--- src/rtl/challenge_responder_if.sv ---
// Bundle of the challenge, key and response handshake signals of the
// key-confirmation responder. The slave modport is the responder itself;
// the master modport is the side that drives challenges, keys and the
// downstream ready.
interface challenge_responder_if #(
  parameter int N_W   = 32,
  parameter int KEY_W = 4
);
  logic [N_W-1:0]   chal_i;
  logic             chal_valid_i;
  logic             chal_ready_o;
  logic [KEY_W-1:0] key_i;
  logic             key_valid_i;
  logic [KEY_W-1:0] resp_o;
  logic             resp_valid_o;
  logic             resp_ready_i;
  logic             resp_last_o;
  logic             done_o;
  logic             busy_o;
  logic             err_o;

  modport slave (
    input  chal_i, chal_valid_i, key_i, key_valid_i, resp_ready_i,
    output chal_ready_o, resp_o, resp_valid_o, resp_last_o, done_o, busy_o, err_o
  );

  modport master (
    output chal_i, chal_valid_i, key_i, key_valid_i, resp_ready_i,
    input  chal_ready_o, resp_o, resp_valid_o, resp_last_o, done_o, busy_o, err_o
  );
endinterface

--- src/rtl/challenge_responder.sv ---
// Responder side of the post-DH key-confirmation handshake. Captures a
// challenge nonce, waits for the shared key, then streams the nonce back
// LSB chunk first, each KEY_W-bit chunk XORed with the key.
// Optional build macro RESP_TIMEOUT_EN: abort WAIT_KEY after TIMEOUT_CYC
// cycles without a key and raise the sticky err_o flag.
module challenge_responder #(
  parameter int N_W         = 32,
  parameter int KEY_W       = 4,
  parameter int TIMEOUT_CYC = 255
) (
  input logic clk,
  input logic rst,
  challenge_responder_if.slave bus
);
  localparam int BEATS = N_W / KEY_W;
  localparam int CNT_W = (BEATS > 1) ? $clog2(BEATS) : 1;
  localparam logic [CNT_W-1:0] LAST_IDX = CNT_W'(BEATS - 1);

  typedef enum logic [1:0] {IDLE, WAIT_KEY, SEND, DONE} state_t;

  state_t           state_reg, state_next;
  logic [N_W-1:0]   chal_reg, chal_next;
  logic [KEY_W-1:0] key_reg, key_next;
  logic [KEY_W-1:0] resp_reg, resp_next;
  logic [CNT_W-1:0] cnt_reg, cnt_next;
  logic [CNT_W-1:0] cnt_inc;
  logic             valid_reg, valid_next;
  logic             last_reg, last_next;
`ifdef RESP_TIMEOUT_EN
  localparam int TMO_W = $clog2(TIMEOUT_CYC + 1);
  logic [TMO_W-1:0] tmo_reg, tmo_next;
  logic             err_reg, err_next;
`endif

  // Nonce chunk n, counted from the least significant end.
  function automatic logic [KEY_W-1:0] chunk(input logic [N_W-1:0] c,
                                             input logic [CNT_W-1:0] n);
    return c[32'(n) * KEY_W +: KEY_W];
  endfunction

  assign cnt_inc = cnt_reg + CNT_W'(1);

  // State and datapath registers; async active-low reset aborts any transfer.
  always_ff @(posedge clk or negedge rst) begin
    if (!rst) begin
      state_reg <= IDLE;
      chal_reg  <= '0;
      key_reg   <= '0;
      resp_reg  <= '0;
      cnt_reg   <= '0;
      valid_reg <= 1'b0;
      last_reg  <= 1'b0;
`ifdef RESP_TIMEOUT_EN
      tmo_reg   <= '0;
      err_reg   <= 1'b0;
`endif
    end else begin
      state_reg <= state_next;
      chal_reg  <= chal_next;
      key_reg   <= key_next;
      resp_reg  <= resp_next;
      cnt_reg   <= cnt_next;
      valid_reg <= valid_next;
      last_reg  <= last_next;
`ifdef RESP_TIMEOUT_EN
      tmo_reg   <= tmo_next;
      err_reg   <= err_next;
`endif
    end
  end

  // Next-state logic; the next beat is precomputed so resp_o is always a register.
  always_comb begin
    state_next = state_reg;
    chal_next  = chal_reg;
    key_next   = key_reg;
    resp_next  = resp_reg;
    cnt_next   = cnt_reg;
    valid_next = valid_reg;
    last_next  = last_reg;
`ifdef RESP_TIMEOUT_EN
    tmo_next   = tmo_reg;
    err_next   = err_reg;
`endif
    case (state_reg)
      IDLE: begin
        if (bus.chal_valid_i) begin
          chal_next  = bus.chal_i;
          cnt_next   = '0;
          state_next = WAIT_KEY;
`ifdef RESP_TIMEOUT_EN
          tmo_next   = '0;
          err_next   = 1'b0;
`endif
        end
      end
      WAIT_KEY: begin
        if (bus.key_valid_i) begin
          key_next   = bus.key_i;
          resp_next  = chal_reg[KEY_W-1:0] ^ bus.key_i;
          valid_next = 1'b1;
          last_next  = (BEATS == 1);
          state_next = SEND;
`ifdef RESP_TIMEOUT_EN
        end else if (tmo_reg == TMO_W'(TIMEOUT_CYC - 1)) begin
          err_next   = 1'b1;
          state_next = IDLE;
        end else begin
          tmo_next   = tmo_reg + TMO_W'(1);
`endif
        end
      end
      SEND: begin
        if (bus.resp_ready_i) begin
          if (last_reg) begin
            valid_next = 1'b0;
            last_next  = 1'b0;
            resp_next  = '0;
            state_next = DONE;
          end else begin
            cnt_next  = cnt_inc;
            resp_next = chunk(chal_reg, cnt_inc) ^ key_reg;
            last_next = (cnt_inc == LAST_IDX);
          end
        end
      end
      DONE: begin
        state_next = IDLE;
      end
      default: begin
        state_next = IDLE;
      end
    endcase
  end

  assign bus.chal_ready_o = (state_reg == IDLE);
  assign bus.busy_o       = (state_reg != IDLE);
  assign bus.done_o       = (state_reg == DONE);
  assign bus.resp_o       = resp_reg;
  assign bus.resp_valid_o = valid_reg;
  assign bus.resp_last_o  = last_reg;
`ifdef RESP_TIMEOUT_EN
  assign bus.err_o        = err_reg;
`else
  assign bus.err_o        = 1'b0;
`endif
endmodule

--- src/flat_wrapper.sv ---
// flat-port wrapper written by rule: the top's interface ports become plain ports
module challenge_responder_flat 
#(
  parameter int N_W         = 32,
  parameter int KEY_W       = 4,
  parameter int TIMEOUT_CYC = 255
)
  (clk, rst, bus_chal_i, bus_chal_valid_i, bus_key_i, bus_key_valid_i, bus_resp_ready_i, bus_chal_ready_o, bus_resp_o, bus_resp_valid_o, bus_resp_last_o, bus_done_o, bus_busy_o, bus_err_o);
  challenge_responder_if #(.N_W(N_W), .KEY_W(KEY_W)) bus_i ();
  input logic clk;
  input logic rst;
  input wire logic [$bits(bus_i.chal_i)-1:0] bus_chal_i;
  input wire logic [$bits(bus_i.chal_valid_i)-1:0] bus_chal_valid_i;
  input wire logic [$bits(bus_i.key_i)-1:0] bus_key_i;
  input wire logic [$bits(bus_i.key_valid_i)-1:0] bus_key_valid_i;
  input wire logic [$bits(bus_i.resp_ready_i)-1:0] bus_resp_ready_i;
  output wire logic [$bits(bus_i.chal_ready_o)-1:0] bus_chal_ready_o;
  output wire logic [$bits(bus_i.resp_o)-1:0] bus_resp_o;
  output wire logic [$bits(bus_i.resp_valid_o)-1:0] bus_resp_valid_o;
  output wire logic [$bits(bus_i.resp_last_o)-1:0] bus_resp_last_o;
  output wire logic [$bits(bus_i.done_o)-1:0] bus_done_o;
  output wire logic [$bits(bus_i.busy_o)-1:0] bus_busy_o;
  output wire logic [$bits(bus_i.err_o)-1:0] bus_err_o;
  assign bus_i.chal_i = bus_chal_i;
  assign bus_i.chal_valid_i = bus_chal_valid_i;
  assign bus_i.key_i = bus_key_i;
  assign bus_i.key_valid_i = bus_key_valid_i;
  assign bus_i.resp_ready_i = bus_resp_ready_i;
  assign bus_chal_ready_o = bus_i.chal_ready_o;
  assign bus_resp_o = bus_i.resp_o;
  assign bus_resp_valid_o = bus_i.resp_valid_o;
  assign bus_resp_last_o = bus_i.resp_last_o;
  assign bus_done_o = bus_i.done_o;
  assign bus_busy_o = bus_i.busy_o;
  assign bus_err_o = bus_i.err_o;
  challenge_responder #(.N_W(N_W), .KEY_W(KEY_W), .TIMEOUT_CYC(TIMEOUT_CYC)) u_core (.clk(clk), .rst(rst), .bus(bus_i));
endmodule
--- config.mk ---
export PLATFORM = ihp-sg13g2
export DESIGN_NAME = challenge_responder_flat
export DESIGN_NICKNAME = d
export VERILOG_FILES = /design/src/rtl/challenge_responder_if.sv /design/src/rtl/challenge_responder.sv /design/src/flat_wrapper.sv
export SDC_FILE = /design/constraint.sdc
export NUM_CORES = 1
export LEC_CHECK = 0
export BUFFER_PORTS_ARGS = -buffer_cell sg13g2_buf_1
export CORE_ASPECT_RATIO = 0.5
export CORE_UTILIZATION = 50
export DETAILED_ROUTE_END_ITERATION = 10
export GPL_TIMING_DRIVEN = 0
export PLACE_DENSITY = 0.78
export SLEW_MARGIN = 20
export SYNTH_ARGS = -nofsm -noshare
export SYNTH_HDL_FRONTEND = slang
export SYNTH_SLANG_ARGS = --single-unit
--- constraint.sdc ---
create_clock -name clk -period 0.95 [get_ports clk]
set_input_delay 0.19 -clock clk [delete_from_list [all_inputs] [get_ports clk]]
set_output_delay 0.19 -clock clk [all_outputs]
set_load 0.005 [all_outputs]
==> results of run 1 <==
==> cell families (layout without fill, tap and decap cells) <==
| family | Yosys count | after routing | synth area share, % |
|---|---|---|---|
| compound gates | 31 | 31 | 7.31 |
| buf+inv | 16 | 127 | 4.93 |
| simple gates | 53 | 53 | 11.9 |
| other cells | 1 | 1 | 0.170 |
| xor+xnor | 5 | 5 | 1.70 |
| flops | 47 | 47 | 53.9 |
| mux | 45 | 45 | 20.1 |
==> worst register-to-register path, delay by kind of cell, from the launching register on <==
family,cells,stage delay [ns]
AND/OR/NAND/NOR,3,0.43
AO/OA/AOI/OAI,2,0.25
buffers and inverters,2,0.23
flip-flops,1,0.20
==> layout by cell type (no fill, tap or decap), drive strengths merged, types with 4 or more instances in the layout <==
cell type  count
a21o           4
a21oi          7
and2           5
buf          121
dfrbpq        47
inv            6
mux2          43
nand2         11
nand2b         5
nand3b         6
nor2           5
nor2b          7
nor3           4
o21ai         17
or2            4
==> Yosys cell counts (2+ instances only) <==
master    number
nand3_1        2
xor2_1         3
nand3b_1       6
buf_2          2
nor3_1         2
xnor2_1        2
a21o_1         4
a21oi_1        7
nor2_1         5
o21ai_1       17
mux4_1         2
and4_1         3
buf_4          6
or2_1          4
mux2_1        43
dfrbpq_1      47
a221oi_1       3
nand2b_1       5
nor2b_1        7
nand2_1       10
nor3_2         2
and2_1         5
inv_1          4
==> area by class of cell <==
| class | count | area share [%] |
|---|---|---|
| clock buffers | 15 | 3.07 |
| clock inverters | 1 | 0.0959 |
| tie cells | 1 | 0.128 |
| repair buffers | 97 | 20.7 |
| flip-flops and latches | 47 | 40.7 |
| multi-input cells | 134 | 31.2 |
| inverters | 5 | 0.512 |
| plain buffers | 9 | 3.61 |
==> path summary, 6_finish.rpt <==
check / startpoint / cells after the start / to
max in group asynchronous: rst / 4 / u_core.bus.resp_o[2]
max reg2reg: u_core.cnt_reg[2] / 7 / u_core.bus.resp_o[0]
min: bus_chal_i[22] / 2 / u_core.chal_reg[22]
max: u_core.cnt_reg[2] / 7 / u_core.bus.resp_o[0]
min in group asynchronous: rst / 3 / u_core.cnt_reg[1]
min reg2reg: u_core.bus.resp_valid_o / 2 / u_core.bus.resp_valid_o
==> what timing repair did <==
action                     CTS  global route
cloned                       0             0
setup buffers               24             5
pin swaps                   16             8
setup endpoints to repair   45            42
resized for setup           53            18
==> layer usage <==
metal | wire, um | track usage [%] | vias to the layer above | part of all wire, %
Metal2 | 5160 | 21.9 | 947 | 49
Metal4 | 982 | 0.680 | 0 | 9.3
Metal3 | 4450 | 11.7 | 134 | 42
Metal5 | 0 | 0 | - | 0
Metal1 | - | - | 956 | -
==> power by group <==
part | switching (mW) | internal (mW)
Combinational | 1.29 | 2.16
Sequential | 0.437 | 3.98
Clock | 0.479 | 0.423
==> through the flow <==
stage	power (mW)	worst slack, ns	cell area (sq um)	std cells
6_report	8.78	-0.293	5680	309
5_1_grt	9.14	-0.331	5680	309
4_1_cts	8.27	-0.212	5460	305
3_5_place_dp	6.71	-0.477	4770	266
3_3_place_gp	6.53	-0.579	4630	247
2_1_floorplan	6.05	-0.0201	4270	198
==> summary.md, run 1 <==
Status
• finished, violations left — outcome
• setup timing — violated checks

Global route
• 8.12% — global-route usage over all layers
• 0 — antenna violations before repair
• 0 — overflow left after global routing
• 14.5 mm — wire length of the first global-routing pass
• 9 — maximum number of pins on one net before global-route repair
• 2031 — via count of the first global-routing pass

Clock network
• buf_4 — CTS root buffer
• 9 — Num CTS Buffers
• 0.06 ns — register clock-pin slew on the reported worst setup and hold paths
• 0.24 ns — clock latency of the later-clocked register in the worst-skew pair
• 0 — Hold-fix buffers, CTS
• 3 — CTS H-Tree Depth
• done — TritonCTS clock tree
• 2 — Bufs on Longest Clock Path
• 47 — Sink Count

Placement
• 6.20 mm — DP Wirelength
• 0.481 — gpl congestion
• 49 — number of I/O port buffers

Route
• 0 — post-detailed-route DRC marker count
• 223 — First DRT Iteration DRCs
• 6.59 — mean number of vias per cell
• 0 — antenna violation net count after detailed routing
• 10.6 mm — total wirelength of the detailed-routed design
• 2037 — total number of vias
• 4 — TritonRoute pass-1 iters
• 34.3 um — mean routed wirelength per cell

STA
• 0.133 ns — WHS
• 89.7% — worst slew slack as a fraction of its limit
• 0 — final-report max-slew violation count
• 131% — post-route clock period utilization
• 0 — final number of hold-violating endpoints
• 0.259 ns — Slew @ Worst Pin
• -0.293 ns — PnR worst setup slack
• 41 — count of final setup violators
• 1.24 ns — minimum clock period after layout
• 0 — max-fanout violation count
• true — unrepaired setup endpoints after global routing
• 0.0109 ns — setup skew after layout
• -3.98 ns — setup tns final
• 805 MHz — Max Fclk

Synth
• 4270 sq um — Post-Syn Area
• 53.9% — post-synth top area share
• 239 — syn_nets
• 30 — library cells used by synthesis
• 198 — Cells after Synth
• dfrbpq_1 — dominant register cell in the synthesized netlist
• 47 — number of synthesized register bits
• 21.6 sq um — Avg Synthesized Cell Area
• dfrbpq_1 (54%), mux2_1 (18%), o21ai_1 (3.6%) — leading cell types by total area after synthesis
• dfrbpq_1 — library cell occupying the most area in the post-synthesis netlist
• 53.9% — sequential cell area fraction in the yosys report
• 1 — number of warning messages in the yosys log

Setup path
• simple AND/OR/NAND/NOR gates — family with the most delay on the worst path
• 2 — Crit path buffers/inverters
• flop to flop — Critical Setup Path Class
• 4 — highest fanout seen on the critical path
• flop — Critical Path Start Type
• nor2b_1 — Crit-path slowest cell
• 0.27 ns — crit-path max cell delay
• buf_1 -> nor2b_1 -> a21o_1 -> a221oi_1 -> buf_2 -> and2_1 -> nor3_1 — critical-path cell list
• 1.35 ns — arrival time of data at the critical path endpoint
• -0.29 ns — flop-to-flop setup slack
• flop — kind of end point of the critical path
• 1.06 ns — Critical Path RT

Hold path
• primary input to flop — type of the tightest min-delay check

Cells and area
• 1770 sq um — footprint of the multi-input gates
• 0 — antenna diode instance count
• 32 — flip-flop count of the largest register, all copies and words added
• 301 — count of filler cells inserted in the layout
• 2310 sq um — area of all sequential standard cells
• 19.4% — share of final-layout standard cells stronger than drive strength 1
• 72.1% — final core area utilization
• 32.9% — Area Overhead vs Synth
• 345 — layout net count

Flow run
• 0 — Maximum Capacitance Violations

Floorplan
• 51 — IO Pins
• 100 um — Die H
• 16600 sq um — Total Die Area
• 0 — number of well taps
• 54.3% — Initial Util
• 7870 sq um — placeable core region
• 166 um — Die X-Extent
• 16 — Row Count

Pwr
• 194 nW — leakage dissipation
• 15.3 mV — worst-case vdd ir drop
• 1550 nW/um^2 — power density cells

No activity file was read; power rests on OpenSTA's default activity.
==> run 2, diff against run 1 <==
--- a/config.mk
+++ b/config.mk
@@ -7,10 +7,12 @@
 export LEC_CHECK = 0
 export BUFFER_PORTS_ARGS = -buffer_cell sg13g2_buf_1
+export CELL_PAD_IN_SITES_DETAIL_PLACEMENT = 0
+export CELL_PAD_IN_SITES_GLOBAL_PLACEMENT = 1
 export CORE_ASPECT_RATIO = 0.5
-export CORE_UTILIZATION = 50
+export CORE_UTILIZATION = 41
 export DETAILED_ROUTE_END_ITERATION = 10
 export GPL_TIMING_DRIVEN = 0
-export PLACE_DENSITY = 0.78
-export SLEW_MARGIN = 20
+export PLACE_DENSITY = 0.77
+export SLEW_MARGIN = 30
 export SYNTH_ARGS = -nofsm -noshare
 export SYNTH_HDL_FRONTEND = slang
==> constraint.sdc (replaced) <==
create_clock -name clk -period 0.95 [get_ports clk]
set_input_delay 0.19 -clock clk [delete_from_list [all_inputs] [get_ports clk]]
set_output_delay 0.19 -clock clk [all_outputs]
set_load 0.01 [all_outputs]
==> run 2 against run 1 <==
  * The flow still finishes with violations (setup timing)
  * Clock power up 44%
  * Sequential share of layout area down 2.0 points
  * Clock skew down 0.0075 ns
  * Global-route usage down 1.6 points
  * Cell count up 3.2%
  * Core utilization down 11 points
  * Largest cell class unchanged
  * Hold slack better by 0.066 ns
  * Die area up 16%
  * Critical path depth up 1
==> summary.md, run 2 (synthesis gave the netlist of run 1 again) <==
Floorplan
• 51 — IO Pins
• 0 — number of well taps
• 18 — Row Count
• 107 um — Die H
• 43.6% — Initial Util
• 179 um — Die X-Extent
• 19200 sq um — Total Die Area
• 9800 sq um — placeable core region

STA
• 0 — max-fanout violation count
• 126% — post-route clock period utilization
• 838 MHz — Max Fclk
• -0.243 ns — PnR worst setup slack
• 0 — final number of hold-violating endpoints
• 0 — final-report max-slew violation count
• 90.3% — worst slew slack as a fraction of its limit
• -2.47 ns — setup tns final
• 0.242 ns — Slew @ Worst Pin
• true — unrepaired setup endpoints after global routing
• 38 — count of final setup violators
• 1.19 ns — minimum clock period after layout
• 0.199 ns — WHS
• 0.00341 ns — setup skew after layout

Setup path
• u_core.cnt_reg[1] — Crit Reg-Reg Startpoint
• flop — kind of end point of the critical path
• flop — Critical Path Start Type
• 8 — reg2reg path depth
• -0.24 ns — flop-to-flop setup slack
• 1.24 ns — arrival time of data at the critical path endpoint
• flop to flop — Critical Setup Path Class
• u_core.bus.resp_o[0] — reg-to-reg critical path endpoint
• 1.00 ns — Critical Path RT
• 3 — highest fanout seen on the critical path

Global route
• 0 — overflow left after global routing
• 9 — maximum number of pins on one net before global-route repair
• 13.6 mm — wire length of the first global-routing pass
• 1934 — via count of the first global-routing pass
• 0 — antenna violations before repair
• 6.55% — global-route usage over all layers

Hold path
• 2 — Hold Crit Depth
• primary input to flop — type of the tightest min-delay check
• u_core.chal_reg[5] — Worst Hold Endpoint
• bus_chal_i[5] — startpoint of the lowest-slack hold path

Cells and area
• 355 — layout net count
• 2310 sq um — area of all sequential standard cells
• 32 — flip-flop count of the largest register, all copies and words added
• 0 — antenna diode instance count
• buf_1 — commonest non-fill, non-tap cell in the layout
• buf_1 (87), mux2_1 (43), dfrbpq_1 (43) — leading cell types in the layout, fill and taps excluded
• 1790 sq um — footprint of the multi-input gates
• 39.6% — Area Overhead vs Synth
• 319 — post-route insts no fill
• 461 — count of filler cells inserted in the layout
• 19.1% — share of final-layout standard cells stronger than drive strength 1

Clock network
• 3 — CTS H-Tree Depth
• 2 — Bufs on Longest Clock Path
• 47 — Sink Count
• 0 — Hold-fix buffers, CTS
• buf_8 — CTS root buffer
• 0.18 ns — clock latency of the later-clocked register in the worst-skew pair
• 9 — Num CTS Buffers
• 0.03 ns — register clock-pin slew on the reported worst setup and hold paths
• done — TritonCTS clock tree

Placement
• 49 — number of I/O port buffers
• 266 — post-placement cell count
• 6.43 mm — DP Wirelength
• 0.475 — gpl congestion
• -0.481 ns — worst-case setup slack after placement

Route
• 5.92 — mean number of vias per cell
• 103 — First DRT Iteration DRCs
• 29.7 um — mean routed wirelength per cell
• 4 — TritonRoute pass-1 iters
• 0 — post-detailed-route DRC marker count
• 1889 — total number of vias
• 9.48 mm — total wirelength of the detailed-routed design
• 0 — antenna violation net count after detailed routing

Flow run
• 0 — Maximum Capacitance Violations

Pwr
• 1570 nW/um^2 — power density cells
• 299 nW — leakage dissipation
• 8.99 mV — worst-case vdd ir drop

Status
• finished, violations left — outcome
• setup timing — violated checks

run 2: changes by cell type in the layout (fill, tap and decap cells not counted), sizes merged:
cell	before	now
buf	121	131
run 2: worst max-delay path by stage:
stage                            startpoint                    to  slack [ns]  depth (start not counted)
after floorplan           u_core.cnt_reg[1]  u_core.bus.resp_o[2]       -0.02                          6
after global placement                  rst     u_core.key_reg[2]       -0.59                          1
after detailed placement  u_core.cnt_reg[1]  u_core.bus.resp_o[2]       -0.48                          7
after CTS                 u_core.cnt_reg[1]  u_core.bus.resp_o[2]       -0.20                          8
after global routing      u_core.cnt_reg[1]  u_core.bus.resp_o[0]       -0.29                          8
final                     u_core.cnt_reg[1]  u_core.bus.resp_o[0]       -0.24                          8
run 2: power breakdown:
| part | internal [mW] | switching (mW) |
|---|---|---|
| registers | 3.99 | 0.389 |
| logic | 2.35 | 1.31 |
| clock network | 0.771 | 0.528 |
| total | 7.11 | 2.23 |
run 2: layout make-up:
type                            instances  area share [%]
Clock inverter                          1          0.0913
Inverter                                5           0.487
Multi-Input combinational cell        134            30.0
Timing Repair Buffer                  106            21.7
Tie cell                                1           0.122
Clock buffer                           15            4.29
Sequential cell                        47            38.7
Buffer                                 10            4.59
run 2: through the flow:
stage	utilization (%)	total power, mW	instance area [sq um]
CTS	57.4	8.82	5620
detailed placement	48.6	6.76	4770
global placement	47.2	6.60	4630
floorplan	-	6.08	4270
global route	60.9	9.74	5960
finish	60.9	9.34	5960
run 2: what timing repair did:
item	4_1_cts	5_1_grt
pin swaps	16	7
setup buffers	24	15
setup endpoints to repair	46	48
resized for setup	58	16
run 2: routing by layer:
layer / wire [um] / global-route usage (%)
Metal2: 5160 / 16.7
Metal3: 4070 / 10.2
Metal4: 255 / 0.171
Metal5: 0 / 0
run 2: worst max-delay path: stages (launching register included):
cell and delay [ns]:
dfrbpq_2 0.22, buf_16 0.09, buf_8 0.07, mux2_1 0.17, a21o_1 0.13, a221oi_1 0.10, buf_2 0.14, nor2_1 0.06
nor3_2 0.09
==> run 3, diff against run 2 <==
Settings changed: CORE_UTILIZATION 41 to 24, PLACE_DENSITY 0.77 to 0.49.
==> run 3 against run 2 <==
  * The run still ends with setup timing unresolved
  * Die area is 50% higher
  * Cell count stayed put
  * Clock power hardly changed
  * Core utilization is 26 points lower
  * Sequential share of layout area is 0.33 points higher
  * Critical path depth stayed put
  * Largest cell class unchanged
==> summary.md, run 3 (synthesis gave the netlist of run 1 again) <==
STA
• 0.00279 ns — setup skew after layout
• 0 — max-fanout violation count
• -0.244 ns — PnR worst setup slack
• 91.1% — worst slew slack as a fraction of its limit
• 0 — final-report max-slew violation count
• 838 MHz — Max Fclk
• 126% — post-route clock period utilization
• 0.224 ns — Slew @ Worst Pin
• true — unrepaired setup endpoints after global routing
• 38 — count of final setup violators
• 0 — final number of hold-violating endpoints
• 1.19 ns — minimum clock period after layout

Clock network
• 2 — Bufs on Longest Clock Path
• 9 — Num CTS Buffers
• done — TritonCTS clock tree
• 47 — Sink Count
• 0.03 ns — register clock-pin slew on the reported worst setup and hold paths
• 0.18 ns — clock latency of the later-clocked register in the worst-skew pair
• buf_8 — CTS root buffer
• 3 — CTS H-Tree Depth

Hold path
• bus_chal_i[29] — startpoint of the lowest-slack hold path
• primary input to flop — type of the tightest min-delay check

Cells and area
• 0 — antenna diode instance count
• buf_1 (83), mux2_1 (43), dfrbpq_1 (43) — leading cell types in the layout, fill and taps excluded
• 32 — flip-flop count of the largest register, all copies and words added
• 319 — post-route insts no fill
• buf_1 — commonest non-fill, non-tap cell in the layout
• 355 — layout net count
• 19.7% — share of final-layout standard cells stronger than drive strength 1
• 38.4% — Area Overhead vs Synth
• 1097 — count of filler cells inserted in the layout

Global route
• 0 — overflow left after global routing
• 4.60% — global-route usage over all layers
• 9 — maximum number of pins on one net before global-route repair
• 1976 — via count of the first global-routing pass
• 11.5% — global routing Metal2 resource utilization
• 0 — antenna violations before repair
• 7.46% — Metal3 routing resource usage after global routing
• Metal2 — busiest metal layer after global routing
• 0% — Metal4 Use GR
• 14.2 mm — wire length of the first global-routing pass

Pwr
• 743 nW — leakage dissipation
• 1550 nW/um^2 — power density cells
• 9.16 mW — post-route total power
• 10.6 mV — worst-case vdd ir drop

Setup path
• flop — kind of end point of the critical path
• 1.01 ns — Critical Path RT
• 3 — highest fanout seen on the critical path
• u_core.cnt_reg[1] — origin of the worst setup path
• flop — Critical Path Start Type
• u_core.cnt_reg[1] — Crit Reg-Reg Startpoint
• dfrbpq_2 — Crit-path slowest cell
• buf_16 -> buf_8 -> mux2_1 -> a21o_1 -> a221oi_1 -> buf_2 -> and2_1 -> nor3_2 — critical-path cell list
• flop to flop — Critical Setup Path Class
• 0.22 ns — crit-path max cell delay
• 1.26 ns — arrival time of data at the critical path endpoint

Route
• 1782 — total number of vias
• 71 — First DRT Iteration DRCs
• 0 — antenna violation net count after detailed routing
• 0 — post-detailed-route DRC marker count
• 5.59 — mean number of vias per cell
• 4 — TritonRoute pass-1 iters
• 9.73 mm — total wirelength of the detailed-routed design
• 30.5 um — mean routed wirelength per cell

Placement
• 49 — number of I/O port buffers
• 0.467 — gpl congestion
• 266 — post-placement cell count
• 7.25 mm — DP Wirelength
• -0.561 ns — worst-case setup slack after placement

Floorplan
• 25.0% — Initial Util
• 0 — number of well taps
• 24 — Row Count
• 129 um — Die H
• 28900 sq um — Total Die Area
• 224 um — Die X-Extent
• 17100 sq um — placeable core region
• 51 — IO Pins

Status
• setup timing — violated checks
• finished, violations left — outcome

Flow run
• 0 — Maximum Capacitance Violations

-- run 3: changes by cell type in the layout (fill, tap and decap cells not counted) --
| cell | previous run | this run |
|---|---|---|
| buf_8 | 20 | 24 |
| nor2_2 | 3 | 2 |
| nor2_1 | 2 | 3 |
| buf_2 | 5 | 8 |
| nor2b_2 | 2 | 1 |
| buf_1 | 87 | 83 |
| buf_16 | 13 | 10 |
| nor2b_1 | 5 | 6 |
-- run 3: what timing repair did --
action	4_1_cts	5_1_grt
resized for setup	56	29
setup buffers	23	20
pin swaps	16	8
hold buffers	0	0
setup endpoints to repair	47	51
-- run 3: power by group --
group	total (mW)	switching [mW]	internal [mW]
registers	4.36	0.363	3.99
logic	3.51	1.22	2.29
clock network	1.30	0.528	0.771
-- run 3: worst max-delay path: cells and delay by family (launching register included) --
kind | cells | cell delay, ns
buffers and inverters | 3 | 0.31
flip-flops | 1 | 0.22
AO/OA/AOI/OAI | 2 | 0.27
multiplexers | 1 | 0.16
AND/OR/NAND/NOR | 2 | 0.13
-- run 3: path summary, 6_finish.rpt --
kind	endpoint	slack [ns]	depth (start not counted)
worst max-delay path	u_core.bus.resp_o[0]	-0.24	8
worst max register to register	u_core.bus.resp_o[0]	-0.24	8
min in group asynchronous	u_core.cnt_reg[2]	0.53	3
worst min-delay path	u_core.chal_reg[29]	0.20	2
max in group asynchronous	u_core.chal_reg[24]	0.12	4
worst min register to register	u_core.bus.resp_valid_o	0.31	2
-- run 3: stage by stage --
stage,utilization [%],area (sq um),setup TNS [ns],hold slack (ns)
global route,34.6,5910,-6.60,0.183
global placement,27.1,4630,-32.57,0.286
CTS,33.0,5620,-2.70,0.189
floorplan,-,4270,-0.0201,0.287
detailed placement,27.9,4770,-17.70,0.295
finish,34.6,5910,-4.39,0.198
-- run 3: area by class of cell --
cell class / count / area (sq um) / share of cell area, %
buffer: 7 / 138 / 2.33
clock buffer: 15 / 256 / 4.33
clock inverter: 1 / 5.44 / 0.0921
inverter: 5 / 29.0 / 0.491
multi-input combinational: 134 / 1780 / 30.1
sequential: 47 / 2310 / 39.1
tie: 1 / 7.26 / 0.123
timing repair buffer: 109 / 1390 / 23.5
-- run 3: per-layer routing --
metal   part of all wire (%)  routed length, um
Metal2                    54               5290
Metal3                    45               4340
Metal4                  0.93                 90
Metal5                     0                  0
